**src/rtl/mdy_shift_reg_p_pkg.sv**
```systemverilog
// Shared definitions for the modular-division operand register: command
// op-codes, controller states and op-class helpers.
package mdy_shift_reg_p_pkg;

   localparam logic [2:0] OP_NOP  = 3'd0;
   localparam logic [2:0] OP_LDW  = 3'd1;
   localparam logic [2:0] OP_SHR  = 3'd2;
   localparam logic [2:0] OP_SHL  = 3'd3;
   localparam logic [2:0] OP_SET1 = 3'd4;
   localparam logic [2:0] OP_CLR  = 3'd5;
   localparam logic [2:0] OP_ROTW = 3'd6;

   typedef enum logic {
      IDLE  = 1'b0,
      SHIFT = 1'b1
   } state_t;

   // Ops that complete in the accept cycle regardless of operands.
   function automatic logic is_single(input logic [2:0] op);
      return (op == OP_LDW) || (op == OP_ROTW) || (op == OP_SET1) || (op == OP_CLR);
   endfunction

   function automatic logic is_shift(input logic [2:0] op);
      return (op == OP_SHR) || (op == OP_SHL);
   endfunction

endpackage

```
**src/rtl/mdy_shift_reg_p_if.sv**
```systemverilog
// Command port and status bundle of the operand register; the controller
// side is the master, the register is the slave.
interface mdy_shift_reg_p_if #(
   parameter int W     = 16,
   parameter int CNT_W = 9
);
   logic             cmd_valid;
   logic             cmd_ready;
   logic [2:0]       cmd_op;
   logic [CNT_W-1:0] cmd_cnt;
   logic [W-1:0]     word_in;
   logic             ser_in;
   logic [W-1:0]     word_out;
   logic             lsb_out;
   logic             msb_out;
   logic             busy;
   logic             done;
   logic             is_zero;
   logic             is_one;

   modport master (
      output cmd_valid, cmd_op, cmd_cnt, word_in, ser_in,
      input  cmd_ready, word_out, lsb_out, msb_out, busy, done, is_zero, is_one
   );

   modport slave (
      input  cmd_valid, cmd_op, cmd_cnt, word_in, ser_in,
      output cmd_ready, word_out, lsb_out, msb_out, busy, done, is_zero, is_one
   );
endinterface

```
**src/rtl/mdy_shift_reg_p_ctl.sv**
```systemverilog
// Command sequencer: accepts commands, runs the shift down-counter and
// produces busy/done/ready plus the per-edge shift enable and direction.
module mdy_shift_reg_p_ctl
   import mdy_shift_reg_p_pkg::*;
#(
   parameter int CNT_W = 9
) (
   input  logic             clk,
   input  logic             rst_n,
   input  logic             cmd_valid,
   input  logic [2:0]       cmd_op,
   input  logic [CNT_W-1:0] cmd_cnt,
   output logic             cmd_ready,
   output logic             busy,
   output logic             done,
   output logic             shift_en,
   output logic             shift_left
);

   state_t           state_reg;
   logic [CNT_W-1:0] cnt_reg;
   logic             busy_reg;
   logic             done_reg;
   logic             left_reg;
   logic             accept;

   assign accept = cmd_valid && !busy_reg;

   always_ff @(posedge clk or negedge rst_n) begin
      if (!rst_n) begin
         state_reg <= IDLE;
         cnt_reg   <= '0;
         busy_reg  <= 1'b0;
         done_reg  <= 1'b0;
         left_reg  <= 1'b0;
      end else begin
         done_reg <= 1'b0;
         case (state_reg)
            IDLE: begin
               if (accept) begin
                  if (is_single(cmd_op)) begin
                     done_reg <= 1'b1;
                  end else if (is_shift(cmd_op)) begin
                     // A zero-distance shift completes like a single-cycle op.
                     if (cmd_cnt == '0) begin
                        done_reg <= 1'b1;
                     end else begin
                        state_reg <= SHIFT;
                        busy_reg  <= 1'b1;
                        cnt_reg   <= cmd_cnt;
                        left_reg  <= (cmd_op == OP_SHL);
                     end
                  end
               end
            end
            SHIFT: begin
               cnt_reg <= cnt_reg - CNT_W'(1);
               if (cnt_reg == CNT_W'(1)) begin
                  state_reg <= IDLE;
                  busy_reg  <= 1'b0;
                  done_reg  <= 1'b1;
               end
            end
            default: state_reg <= IDLE;
         endcase
      end
   end

   assign cmd_ready  = !busy_reg;
   assign busy       = busy_reg;
   assign done       = done_reg;
   assign shift_en   = (state_reg == SHIFT);
   assign shift_left = left_reg;

endmodule

```
**src/rtl/mdy_shift_reg_p.sv**
```systemverilog
// W*N_WORDS-bit operand register with word-serial load, word rotate and
// multi-bit serial-fill shifts driven through a valid/ready command port.
module mdy_shift_reg_p
   import mdy_shift_reg_p_pkg::*;
#(
   parameter int W       = 16,
   parameter int N_WORDS = 16,
   parameter int CNT_W   = 9
) (
   input  logic              clk,
   input  logic              rst_n,
   mdy_shift_reg_p_if.slave  bus
);

   localparam int TOT = W * N_WORDS;

   logic [TOT-1:0] r_reg;
   logic [TOT-1:0] r_next;
   logic           cmd_ready;
   logic           busy;
   logic           done;
   logic           shift_en;
   logic           shift_left;
   logic           accept;

   mdy_shift_reg_p_ctl #(
      .CNT_W (CNT_W)
   ) u_ctl (
      .clk        (clk),
      .rst_n      (rst_n),
      .cmd_valid  (bus.cmd_valid),
      .cmd_op     (bus.cmd_op),
      .cmd_cnt    (bus.cmd_cnt),
      .cmd_ready  (cmd_ready),
      .busy       (busy),
      .done       (done),
      .shift_en   (shift_en),
      .shift_left (shift_left)
   );

   assign accept = bus.cmd_valid && cmd_ready;

   // A running shift owns the register; new commands only land while idle.
   always_comb begin
      r_next = r_reg;
      if (shift_en) begin
         if (shift_left) begin
            r_next = {r_reg[TOT-2:0], bus.ser_in};
         end else begin
            r_next = {bus.ser_in, r_reg[TOT-1:1]};
         end
      end else if (accept) begin
         case (bus.cmd_op)
            OP_LDW:  r_next = {bus.word_in, r_reg[TOT-1:W]};
            OP_ROTW: r_next = {r_reg[W-1:0], r_reg[TOT-1:W]};
            OP_SET1: r_next = TOT'(1);
            OP_CLR:  r_next = '0;
            default: r_next = r_reg;
         endcase
      end
   end

   always_ff @(posedge clk or negedge rst_n) begin
      if (!rst_n) begin
         r_reg <= '0;
      end else begin
         r_reg <= r_next;
      end
   end

   assign bus.cmd_ready = cmd_ready;
   assign bus.busy      = busy;
   assign bus.done      = done;
   assign bus.word_out  = r_reg[W-1:0];
   assign bus.lsb_out   = r_reg[0];
   assign bus.msb_out   = r_reg[TOT-1];
   assign bus.is_zero   = (r_reg == '0);
   assign bus.is_one    = (r_reg == TOT'(1));

endmodule

```
**src/flat_wrapper.sv**
```systemverilog
// flat-port wrapper written by rule: the top's interface ports become plain ports
module mdy_shift_reg_p_flat import mdy_shift_reg_p_pkg::*;
#(
   parameter int W       = 16,
   parameter int N_WORDS = 16,
   parameter int CNT_W   = 9
)
  (clk, rst_n, bus_cmd_valid, bus_cmd_op, bus_cmd_cnt, bus_word_in, bus_ser_in, bus_cmd_ready, bus_word_out, bus_lsb_out, bus_msb_out, bus_busy, bus_done, bus_is_zero, bus_is_one);
  mdy_shift_reg_p_if #(.W(W), .CNT_W(CNT_W)) bus_i ();
  input  logic clk;
  input  logic rst_n;
  input wire logic [$bits(bus_i.cmd_valid)-1:0] bus_cmd_valid;
  input wire logic [$bits(bus_i.cmd_op)-1:0] bus_cmd_op;
  input wire logic [$bits(bus_i.cmd_cnt)-1:0] bus_cmd_cnt;
  input wire logic [$bits(bus_i.word_in)-1:0] bus_word_in;
  input wire logic [$bits(bus_i.ser_in)-1:0] bus_ser_in;
  output wire logic [$bits(bus_i.cmd_ready)-1:0] bus_cmd_ready;
  output wire logic [$bits(bus_i.word_out)-1:0] bus_word_out;
  output wire logic [$bits(bus_i.lsb_out)-1:0] bus_lsb_out;
  output wire logic [$bits(bus_i.msb_out)-1:0] bus_msb_out;
  output wire logic [$bits(bus_i.busy)-1:0] bus_busy;
  output wire logic [$bits(bus_i.done)-1:0] bus_done;
  output wire logic [$bits(bus_i.is_zero)-1:0] bus_is_zero;
  output wire logic [$bits(bus_i.is_one)-1:0] bus_is_one;
  assign bus_i.cmd_valid = bus_cmd_valid;
  assign bus_i.cmd_op = bus_cmd_op;
  assign bus_i.cmd_cnt = bus_cmd_cnt;
  assign bus_i.word_in = bus_word_in;
  assign bus_i.ser_in = bus_ser_in;
  assign bus_cmd_ready = bus_i.cmd_ready;
  assign bus_word_out = bus_i.word_out;
  assign bus_lsb_out = bus_i.lsb_out;
  assign bus_msb_out = bus_i.msb_out;
  assign bus_busy = bus_i.busy;
  assign bus_done = bus_i.done;
  assign bus_is_zero = bus_i.is_zero;
  assign bus_is_one = bus_i.is_one;
  mdy_shift_reg_p #(.W(W), .N_WORDS(N_WORDS), .CNT_W(CNT_W)) u_core (.clk(clk), .rst_n(rst_n), .bus(bus_i));
endmodule
```
**config.mk**
```make
export PLATFORM = ihp-sg13g2
export DESIGN_NAME = mdy_shift_reg_p_flat
export DESIGN_NICKNAME = d
export VERILOG_FILES = /design/src/rtl/mdy_shift_reg_p_pkg.sv /design/src/rtl/mdy_shift_reg_p_if.sv /design/src/rtl/mdy_shift_reg_p_ctl.sv /design/src/rtl/mdy_shift_reg_p.sv /design/src/flat_wrapper.sv
export SDC_FILE = /design/constraint.sdc
export NUM_CORES = 1
export LEC_CHECK = 0
export BUFFER_PORTS_ARGS = -buffer_cell sg13g2_buf_2
export CAP_MARGIN = 20
export CORE_MARGIN = 20
export CORE_UTILIZATION = 60
export CTS_BUF_LIST = sg13g2_buf_16
export CTS_CLUSTER_DIAMETER = 100
export CTS_CLUSTER_SIZE = 5
export DETAILED_ROUTE_END_ITERATION = 12
export GPL_TIMING_DRIVEN = 0
export HOLD_SLACK_MARGIN = 0.03
export PLACE_DENSITY = 0.81
export SLEW_MARGIN = 30
export SYNTH_ARGS = -nofsm -noshare
export SYNTH_HDL_FRONTEND = slang
export SYNTH_SLANG_ARGS = --single-unit
```
**constraint.sdc**
```tcl
create_clock -name clk -period 1.5 [get_ports clk]
set_input_delay 0.225 -clock clk [delete_from_list [all_inputs] [get_ports clk]]
set_output_delay 0.225 -clock clk [all_outputs]
set_load 0.005 [all_outputs]
```
# == Word level (Yosys, flattened, before mapping) ==
# Cells that the tools add are included.
# op_classes
add_sub_neg,1
n_eq_ne,13
mux,27
bitwise_logic,3
n_reduce_logical,14
# ops
cell,count
case mux 256 bit (4 select lines),1
2-to-1 mux 256 bit,3
equality test 256 x 1 -> 1 bit (second input constant),1
logical NOT 256 bit,1
2-to-1 mux 9 bit,4
case mux 9 bit (2 select lines),1
2-to-1 mux 1 bit,15
AND reduction 5 bit,2
equality test 3 bit (second input constant),3
equality test 9 x 1 -> 1 bit (second input constant),1
logical NOT 9 bit,1
subtractor 9 x 1 -> 9 bit (second input constant),1
equality test 3 x 2 -> 1 bit (second input constant),2
inequality test 2 bit (second input constant),3
case mux 1 bit (2 select lines),3
nonzero test 5 bit,1
logical OR 1 bit,4
inequality test 2 x 1 -> 1 bit (second input constant),2
AND reduction 4 bit,1
equality test 3 x 1 -> 1 bit (second input constant),1
inverter 1 bit,3
AND reduction 2 bit,1
nonzero test 2 bit,1
logical AND 1 bit,1
logical NOT 1 bit,1
# totals
reg_bits,269
out_inout_bits,23

# == Logic depth before layout (Yosys ltp) ==
# Gate-level depths: netlist (run 1).
# depth
depth_word,7
depth_mapped,11
depth_no_buf,5

# == Hierarchy ==
# A second synthesis (run 1) with hierarchy kept.
# hier_totals
hier_cells,1975
area_unflattened_um2,33854.2
# modules_own_cells
module,instances,cells_each,area_per_inst_um2,seq_area_each_um2
mdy_shift_reg_p,1,1885,32402.8,12541.1
mdy_shift_reg_p_ctl,1,90,1451.4,636.9

# == Worst setup path after synthesis (run 1) ==
# No wires, ideal clock.
# synth_timing
path_kind,input to register
start,in bus_cmd_op[2]
end,reg u_core.r_reg[0]
setup_time_ps,118
t_arrival_ps,1124
t_required_ps,1382
path_slack_ps,258
cell_stages,10
path_buffers,6
cell_sequence,buf_8 nor2b_2 buf_8 a21o_1 a21o_1 buf_8 buf_16 buf_16 buf_8 mux2_1
# synth_via
elab_chain_cells,4
word_cells_on_any_way,9
# synth_rtl
element,line,text
"start, declared",flat_wrapper.sv:13,input wire logic [$bits(bus_i.cmd_op)-1:0] bus_cmd_op;
equality test 3 bit / equality test 3 x 1 -> 1 bit (equally long branches),mdy_shift_reg_p.sv:53,case (bus.cmd_op)
case mux 256 bit (4 select lines),mdy_shift_reg_p.sv:53,
2-to-1 mux 256 bit,mdy_shift_reg_p.sv:52,end else if (accept) begin
2-to-1 mux 256 bit,mdy_shift_reg_p.sv:46,if (shift_en) begin
"end signal, assigned",mdy_shift_reg_p.sv:67,r_reg <= r_next;
"end, declared",mdy_shift_reg_p.sv:17,logic [TOT-1:0] r_reg;
# Parallel ways exist; a longest one is shown, timed or not. The select of a mux whose other input is x is not followed.
# A chain may end at the register's enable or synchronous reset.

# == Worst setup path in the final report (run 1) ==
# layout_timing
start,reg u_core.r_reg[109]
end,out bus_is_one
# layout_via
elab_chain_cells,1
# layout_rtl
element,line,text
equality test 256 x 1 -> 1 bit,mdy_shift_reg_p.sv:78,assign bus.is_one = (r_reg == TOT'(1));
"end, declared",flat_wrapper.sv:24,output wire logic [$bits(bus_i.is_one)-1:0] bus_is_one;
# No other way between the ends.

==> results.py, run 1 <==
metrics = {
    "detailed_routing": {
        "drc": 0,
        "dr.pass1.iters": 5,
        "metal4_length_mm": 7.05,
        "num_vias": 16600,
        "ant_nets": 0,
        "drt_iter0_drc": 1626,
        "via_per_inst": 7.34,
        "wirelength_mm": 75.1,
        "avgRoutedWirePerCell_um": 33.2,
        "metal2Wirelength_mm": 35.7,
        "wl_metal3_mm": 32.3,
    },
    "timing": {
        "hold_violations": 0,
        "max_slew_margin_pct": 87.6,
        "setup_viol": 2,
        "fin_crit_sh_pct": 127,
        "fin_worst_skew_ns": 0.0105,
        "maxSlewViolCount": 0,
        "tightest_slew_ns": 0.312,
        "drv_fanout": 0,
        "rsz0062_at_grt": "yes",
        "fin_crit_ns": 1.91,
        "fin_ws_ns": -0.408,
        "max_freq_mhz": 524,
    },
    "clock_network": {
        "clock_path_buffers": 3,
        "cts_made_buffers": 63,
        "htreeDepth": 3,
        "cts_root_buffer": "buf_16",
        "cts.sinks": 269,
        "cts_tree": "done",
        "clk_latency_ns": 0.28,
        "clk_pin_slew_ns": 0.02,
        "ctsHoldBuffers": 0,
    },
    "global_route": {
        "gr-total-overflow": 0,
        "grt_max_degree": 9,
        "grt_pass1_vias": 15800,
        "grt_pass1_wl_mm": 115,
        "grt_usage_pct": 13.3,
        "antenna_found_initial": 0,
    },
    "synthesis": {
        "synth_ff_type": "dfrbpq_1",
        "ys_seq_elements": 269,
        "syn_inst": 1963,
        "ys_seq_area_share_pct": 42.2,
        "ys_types": 29,
        "ys_warn_count": 1,
        "synth_area_um2": 31200,
        "post_synth.cell_area_avg_um2": 15.9,
        "syn-num-nets": 1995,
    },
    "placement": {
        "finalWeightedCongestion": 0.535,
        "dpl_worst_slack_ns": -1.10,
        "dp_hpwl_mm": 54.9,
        "port-buffer-count": 53,
    },
    "worst_setup_path": {
        "path_cells": "buf_1 -> nor4_1 -> nand4_1 -> nor4_2 -> nand4_1 -> buf_2 -> nor2_2 -> buf_2",
        "worst_setup_path_start_kind": "flip-flop",
        "slowest_delay_ns": 0.28,
        "worstPathRequired_ns": 1.27,
        "end_kind": "output pin",
        "crit_buf_inv": 3,
        "arrival_ns": 1.68,
        "critical_path.top_delay_family": "simple AND/OR/NAND/NOR gates",
        "crit_type": "flip-flop to output pin",
        "crit_fanout": 5,
        "crit_path_top_delay_cell": "nor4_1",
    },
    "pwr": {
        "power_per_cell_area_nw_per_um2": 1230,
        "p_leak_nw": 1210,
        "power_w": 0.0449,
        "vdd_drop_max_mv": 14.3,
    },
    "die": {
        "die_w_um": 268,
        "die_area_um2": 71900,
        "row_count": 59,
        "core_um2": 50700,
        "io_pins": 55,
        "taps": 0,
        "die_h_um": 268,
        "initial_core_util_pct": 61.5,
    },
    "outcome": {
        "outcome": "complete, but fails checks",
        "violations": "setup timing",
    },
    "hold_path": {
        "hp-class": "primary input to flip-flop",
    },
    "final_layout": {
        "nNetsFinal": 2295,
        "fillers": 2097,
        "largest_reg_flops": 256,
        "syn_to_final_growth_pct": 17.3,
        "drive_gt1_share_pct": 15.2,
        "antenna_cells": 0,
    },
    "flow_run": {
        "drv_cap": 0,
    },
}
[per-stage QoR]
step	util (%)	TNS, ns	hold WS, ns	cells	instance area [µm²]
2_1_floorplan	-	0	0.301	1963	31200
3_3_place_gp	62.5	-571.92	0.323	2016	31700
6_report	72.2	-0.814	0.245	2264	36600
5_1_grt	72.2	-0.949	0.216	2264	36600
3_5_place_dp	65.3	-227.48	0.327	2212	33100
4_1_cts	71.9	-0.790	0.211	2268	36500
[worst paths after layout]
kind	slack, ns	cells after the start	startpoint	to
min in group asynchronous	0.58	3	rst_n	u_core.r_reg[68]
setup / recovery	-0.41	8	u_core.r_reg[109]	bus_is_one
hold / removal	0.25	3	bus_cmd_cnt[4]	u_core.u_ctl.cnt_reg[4]
setup reg to reg	0.05	11	u_core.u_ctl.shift_en	u_core.r_reg[37]
hold reg to reg	0.34	1	u_core.u_ctl.busy	u_core.u_ctl.busy
max in group asynchronous	0.15	6	rst_n	u_core.r_reg[126]
[cells in the final DEF (no fill, tap or decap), drive strengths merged]
master	netlist	routed
nor2b	2	2
nor2	245	245
xnor2	3	3
nor4	71	71
nor3	5	5
a21o	3	3
and2	3	3
nand2b	36	36
o21ai	55	55
dfrbpq	269	269
buf	435	735
xor2	3	3
nand2	36	36
a21oi	241	241
or2	1	1
nand3	18	18
a22oi	255	255
mux2	259	259
nand4	18	18
inv	5	6
[routing by layer]
layer | part of all wire (%) | vias up | GRT usage, %
Metal4 | 9.4 | 26 | 1.26
Metal2 | 47 | 7814 | 33.4
Metal3 | 43 | 1094 | 20.1
Metal5 | 0.15 | - | 0.0380
Metal1 | - | 7678 | -
[cell type report]
type / count / area, µm² / area share (%)
Buffer: 414 / 3950 / 10.8
Inverter: 5 / 34.5 / 0.0941
Clock buffer: 65 / 2950 / 8.05
Timing Repair Buffer: 256 / 2270 / 6.19
Sequential cell: 269 / 13200 / 36.0
Clock inverter: 1 / 5.44 / 0.0149
Multi-Input combinational cell: 1254 / 14200 / 38.9
[tightest hold or removal path, delay by kind of cell]
family | cells | cell delay [ns]
buf+inv | 1 | 0.06
mux | 2 | 0.18
[power breakdown]
part           total, W  internal [W]  switching [W]
clock network   0.00889       0.00628        0.00261
registers        0.0159        0.0151       0.000812
logic            0.0202       0.00893         0.0112
[repair_timing]
item / 4_1_cts / 5_1_grt
resized for setup: 101 / 43
pin swaps: 9 / 8
setup buffers: 5 / 2
setup endpoints to repair: 254 / 181
[logic make-up (layout without fill, tap and decap cells)]
kind of cell	count (synthesis)	in the layout	synth area share, %
mux	259	259	15.1
buf+inv	440	741	13.3
compound gates	554	554	17.6
xor+xnor	6	6	0.279
simple gates	435	435	11.6
flops	269	269	42.2
[cells in the mapped netlist (35+ instances only)]
library cell	number	area (µm²)
buf_1	328	2380
dfrbpq_1	269	13200
mux2_1	259	4700
a22oi_1	255	2770
nor2_1	245	1780
a21oi_1	241	2190
nor4_1	70	762
o21ai_1	55	499
buf_2	47	426
buf_8	40	943
nand2_1	36	261
nand2b_1	35	318
Power figures use the tool's default switching activity.
==> inputs of run 2 (changes only) <==
--- a/config.mk
+++ b/config.mk
@@ -7,14 +7,13 @@
 export LEC_CHECK = 0
 export BUFFER_PORTS_ARGS = -buffer_cell sg13g2_buf_2
 export CAP_MARGIN = 20
-export CORE_MARGIN = 20
 export CORE_UTILIZATION = 60
 export CTS_BUF_LIST = sg13g2_buf_16
 export CTS_CLUSTER_DIAMETER = 100
 export CTS_CLUSTER_SIZE = 5
 export DETAILED_ROUTE_END_ITERATION = 12
 export GPL_TIMING_DRIVEN = 0
-export HOLD_SLACK_MARGIN = 0.03
+export HOLD_SLACK_MARGIN = 0.06
 export PLACE_DENSITY = 0.81
 export SLEW_MARGIN = 30
 export SYNTH_ARGS = -nofsm -noshare
==> run 2 against run 1 <==
Net effect:
- the flow still finishes with violations (setup timing)
- design area up 0.15%
- register-to-register slack about the same
- non-clock buffer count down 18
- setup slack better by 0.018 ns
- sequential power about the same
- via count down 0.82%
- routed wire length down 1.2%
- fmax up 0.94%
- largest cell class unchanged
==> results.py, run 2 (synthesized netlist as in run 1, its figures left out) <==
metrics = {
    "die": {
        "die_area_um2": 69200,
        "die_h_um": 263,
        "initial_core_util_pct": 61.5,
        "taps": 0,
        "row_count": 59,
        "die_w_um": 263,
        "io_pins": 55,
        "core_um2": 50700,
    },
    "worst_setup_path": {
        "crit_type": "flip-flop to output pin",
        "regToRegSetupSlack_ns": 0.06,
        "timing.rr.start": "u_core.u_ctl.shift_en",
        "arrival_ns": 1.67,
        "slowest_delay_ns": 0.27,
        "crit_path_top_delay_cell": "nor4_2",
        "worstPathRequired_ns": 1.27,
        "rr_endpoint": "u_core.r_reg[29]",
        "path_cells": "buf_1 -> nor4_1 -> nand4_1 -> nor4_2 -> nand4_1 -> buf_2 -> nor2_2 -> buf_2",
        "r2r.worst_path.cells": 11,
        "worst_setup_path_start_kind": "flip-flop",
        "crit_fanout": 5,
        "end_kind": "output pin",
    },
    "global_route": {
        "grt_pass1_wl_mm": 113,
        "antenna_found_initial": 0,
        "grt_pass1_vias": 15700,
        "grt_usage_pct": 13.8,
        "gr-total-overflow": 0,
        "grt_max_degree": 9,
    },
    "detailed_routing": {
        "via_per_inst": 7.34,
        "ant_nets": 0,
        "drc": 0,
        "num_vias": 16500,
        "dr.pass1.iters": 5,
        "avgRoutedWirePerCell_um": 33.0,
        "wirelength_mm": 74.2,
        "drt_iter0_drc": 1534,
    },
    "placement": {
        "dpl.cell_count": 2212,
        "dpl_worst_slack_ns": -1.12,
        "finalWeightedCongestion": 0.528,
        "place_area_um2": 33100,
        "dp_hpwl_mm": 54.3,
        "port-buffer-count": 53,
    },
    "pwr": {
        "power_w": 0.0448,
        "power_per_cell_area_nw_per_um2": 1220,
        "vdd_drop_max_mv": 23.4,
        "p_leak_nw": 1200,
    },
    "timing": {
        "setup_viol": 2,
        "fin_crit_sh_pct": 126,
        "fin_worst_skew_ns": 0.00494,
        "max_freq_mhz": 529,
        "fin_ws_ns": -0.390,
        "max_slew_margin_pct": 87.9,
        "maxSlewViolCount": 0,
        "fin_crit_ns": 1.89,
        "drv_fanout": 0,
        "hold_violations": 0,
        "rsz0062_at_grt": "yes",
        "tightest_slew_ns": 0.305,
    },
    "clock_network": {
        "clk_latency_ns": 0.27,
        "cts_tree": "done",
        "cts_made_buffers": 63,
        "cts.sinks": 269,
        "cts_root_buffer": "buf_16",
        "clk_pin_slew_ns": 0.02,
        "ctsHoldBuffers": 0,
        "htreeDepth": 3,
        "clock_path_buffers": 3,
    },
    "final_layout": {
        "fillers": 2111,
        "layout_common_cells": "420 x buf_1, 264 x dfrbpq_1, 259 x mux2_1, 255 x a22oi_1, 239 x nor2_1",
        "syn_to_final_growth_pct": 17.5,
        "instances_no_fill": 2246,
        "drive_gt1_share_pct": 16.0,
        "antenna_cells": 0,
        "layout_commonest_cell": "buf_1",
        "final_area_um2": 36700,
        "largest_reg_flops": 256,
        "nNetsFinal": 2277,
    },
    "outcome": {
        "violations": "setup timing",
        "outcome": "complete, but fails checks",
    },
    "flow_run": {
        "drv_cap": 0,
    },
    "hold_path": {
        "hold_start": "bus_cmd_cnt[0]",
        "holdPathStages": 4,
        "hold-path-endpoint": "u_core.u_ctl.cnt_reg[0]",
        "hp-class": "primary input to flip-flop",
    },
}
run 2: cell count changes in the layout (fill, tap and decap cells not counted), moves of 4 or more:
cell,delta
buf_2,-4
nor4_2,+13
nor4_1,-13
buf_4,+7
buf_1,-21
run 2: cell type report:
| type | count | area [µm²] | area share [%] |
|---|---|---|---|
| multi-input cells | 1254 | 14400 | 39.2 |
| flip-flops and latches | 269 | 13200 | 36.0 |
| plain buffers | 397 | 3830 | 10.4 |
| clock buffers | 65 | 2950 | 8.04 |
| repair buffers | 255 | 2300 | 6.27 |
| inverters | 5 | 34.5 | 0.0940 |
| clock inverters | 1 | 5.44 | 0.0148 |
run 2: worst max-delay path: cells and delay by family (launching register included):
kind / cells / cell delay [ns]
flip-flops: 1 / 0.17
buffers and inverters: 3 / 0.34
AND/OR/NAND/NOR: 5 / 0.88
run 2: power breakdown:
group          internal, W  switching (W)  total [W]
clock              0.00628        0.00259    0.00887
sequential          0.0151        0.00104     0.0161
combinational      0.00892         0.0109     0.0199
run 2: what timing repair did:
action	CTS	global route
cloned	0	0
setup buffers	5	1
pin swaps	9	19
endpoints found under the setup margin	261	182
hold endpoints to repair	0	0
gates resized for setup	88	82
run 2: metal layers:
layer	global-route usage [%]	wire length [µm]	up-vias
Metal5	0	138	-
Metal4	1.48	7710	21
Metal3	20.4	31600	1151
Metal2	34.9	34800	7663
Metal1	-	-	7640
run 2: worst max path at each step:
stage                            from                end  slack (ns)  cells past startpoint
finish              u_core.r_reg[168]        bus_is_zero       -0.39                      8
global route        u_core.r_reg[188]         bus_is_one       -0.52                      8
CTS                 u_core.r_reg[255]        bus_is_zero       -0.38                      7
detailed placement      bus_cmd_op[2]  u_core.r_reg[229]       -1.12                     14
global placement                rst_n  u_core.r_reg[175]       -2.21                      1
floorplan               bus_cmd_op[2]    u_core.r_reg[0]        0.26                     10
run 2: per-stage QoR:
stage	hold WS [ns]	utilization [%]	TNS, ns
6_report	0.232	72.3	-0.779
5_1_grt	0.215	72.3	-1.03
4_1_cts	0.189	71.7	-0.764
3_5_place_dp	0.330	65.3	-225.93
3_3_place_gp	0.323	62.5	-572.91
2_1_floorplan	0.301	-	0
==> inputs of run 3 (changes only) <==
--- a/config.mk
+++ b/config.mk
@@ -15,6 +15,7 @@
 export GPL_TIMING_DRIVEN = 0
 export HOLD_SLACK_MARGIN = 0.06
 export PLACE_DENSITY = 0.81
+export RECOVER_POWER = 50
 export SLEW_MARGIN = 30
 export SYNTH_ARGS = -nofsm -noshare
 export SYNTH_HDL_FRONTEND = slang
==> run 3 against run 2 <==
Net effect:
- sequential power is essentially flat
- flip-flop and latch count is the same
- fmax grew 0.78%
- clock skew is essentially flat
- register-to-register slack is essentially flat
- setup slack gained 0.015 ns
- largest power group unchanged
- non-clock buffer count is the same
- sequential share of layout area is essentially flat
- the run still ends with setup timing unresolved
==> results.py, run 3 (synthesized netlist as in run 1, its figures left out) <==
metrics = {
    "flow_run": {
        "drv_cap": 0,
    },
    "timing": {
        "fin_ws_ns": -0.376,
        "setup_viol": 2,
        "rsz0062_at_grt": "yes",
        "fin_crit_ns": 1.88,
        "tightest_slew_ns": 0.334,
        "fin_crit_sh_pct": 125,
        "max_slew_margin_pct": 86.7,
        "maxSlewViolCount": 0,
        "hold_violations": 0,
        "fin_worst_skew_ns": 0.00502,
        "max_freq_mhz": 533,
        "drv_fanout": 0,
    },
    "die": {
        "taps": 0,
        "core_um2": 50700,
        "die_area_um2": 69200,
        "row_count": 59,
        "die_w_um": 263,
        "io_pins": 55,
        "die_h_um": 263,
        "initial_core_util_pct": 61.5,
    },
    "final_layout": {
        "antenna_cells": 0,
        "nNetsFinal": 2277,
        "layout_commonest_cell": "buf_1",
        "largest_reg_flops": 256,
        "layout_common_cells": "443 x buf_1, 264 x dfrbpq_1, 259 x mux2_1, 255 x a22oi_1, 239 x nor2_1",
        "drive_gt1_share_pct": 15.0,
        "syn_to_final_growth_pct": 17.3,
    },
    "clock_network": {
        "clk_latency_ns": 0.27,
        "cts_root_buffer": "buf_16",
        "cts.sinks": 269,
        "cts_made_buffers": 63,
        "clock_path_buffers": 3,
        "ctsHoldBuffers": 0,
        "cts_tree": "done",
        "htreeDepth": 3,
        "clk_pin_slew_ns": 0.02,
    },
    "pwr": {
        "p_leak_nw": 1200,
        "vdd_drop_max_mv": 23.4,
        "power_w": 0.0448,
        "power_per_cell_area_nw_per_um2": 1220,
    },
    "detailed_routing": {
        "metal2Wirelength_mm": 35.0,
        "num_vias": 16500,
        "drc": 0,
        "wirelength_mm": 74.3,
        "avgRoutedWirePerCell_um": 33.1,
        "ant_nets": 0,
        "via_per_inst": 7.33,
        "drt_iter0_drc": 1589,
        "metal4_length_mm": 7.49,
        "dr.pass1.iters": 5,
        "wl_metal3_mm": 31.7,
    },
    "outcome": {
        "outcome": "complete, but fails checks",
        "violations": "setup timing",
    },
    "worst_setup_path": {
        "arrival_ns": 1.65,
        "startpoint": "u_core.r_reg[168]",
        "regToRegSetupSlack_ns": 0.05,
        "worstPathRequired_ns": 1.27,
        "crit_type": "flip-flop to output pin",
        "r2r.worst_path.cells": 11,
        "end_kind": "output pin",
        "timing.rr.start": "u_core.u_ctl.shift_en",
        "rr_endpoint": "u_core.r_reg[29]",
        "worst_setup_path_start_kind": "flip-flop",
        "crit_fanout": 5,
    },
    "global_route": {
        "grt_pass1_wl_mm": 113,
        "grt_max_degree": 9,
        "grt_pass1_vias": 15700,
        "gr-total-overflow": 0,
        "grt_usage_pct": 13.8,
        "antenna_found_initial": 0,
    },
    "placement": {
        "finalWeightedCongestion": 0.528,
        "dpl_worst_slack_ns": -1.12,
        "dp_hpwl_mm": 54.3,
        "port-buffer-count": 53,
    },
    "hold_path": {
        "hold-path-endpoint": "u_core.u_ctl.cnt_reg[0]",
        "holdPathStages": 4,
        "hold_start": "bus_cmd_cnt[0]",
        "hp-class": "primary input to flip-flop",
    },
}
==> run 3: cell types whose count changed in the layout (fill, tap and decap cells not counted) <==
cell   delta
buf_1    +23
buf_2    -22
buf_4     -1
==> run 3: routing by layer <==
layer   share of wire [%]  global-route usage, %
Metal2                 47                   34.9
Metal5               0.19                      0
Metal3                 43                   20.4
Metal4                 10                   1.48
==> run 3: cell type report <==
type | count | area, µm²
Sequential cell | 269 | 13200
Buffer | 397 | 3820
Inverter | 5 | 34.5
Multi-Input combinational cell | 1254 | 14400
Clock buffer | 65 | 2950
Fill cell | 2125 | 14100
Timing Repair Buffer | 255 | 2260
Clock inverter | 1 | 5.44
==> run 3: power breakdown <==
part | internal, W | total (W) | switching, W
sequential | 0.0151 | 0.0161 | 0.00104
clock | 0.00628 | 0.00887 | 0.00260
combinational | 0.00886 | 0.0198 | 0.0110
==> run 3: metrics by stage <==
stage / setup TNS, ns / util (%) / std cells / hold WS, ns / instance area (µm²)
after floorplan: 0 / - / 1963 / 0.301 / 31200
after global placement: -572.91 / 62.5 / 2016 / 0.323 / 31700
after detailed placement: -225.93 / 65.3 / 2212 / 0.330 / 33100
after CTS: -0.764 / 71.7 / 2268 / 0.189 / 36400
after global routing: -1.03 / 72.2 / 2246 / 0.215 / 36600
final: -0.748 / 72.2 / 2246 / 0.228 / 36600
==> run 3: worst max-delay path by stage <==
stage                        end  slack [ns]  depth (start not counted)
2_1_floorplan    u_core.r_reg[0]        0.26                         10
3_3_place_gp   u_core.r_reg[175]       -2.21                          1
3_5_place_dp   u_core.r_reg[229]       -1.12                         14
4_1_cts              bus_is_zero       -0.38                          7
5_1_grt               bus_is_one       -0.52                          8
6_report              bus_is_one       -0.38                          8
==> run 3: critical path, stage by stage, from the launching register on <==
cell and delay, ns:
dfrbpq_1 0.17, buf_1 0.13, nor4_1 0.21, nand4_1 0.21, nor4_2 0.26, nand4_1 0.15
buf_2 0.13, nor2_2 0.05, buf_2 0.08
==> run 3: timing repair <==
action                                  CTS  global route
gates resized for setup                  88            82
endpoints found under the setup margin  261           182
setup buffers                             5             1
pin swaps                                 9            19
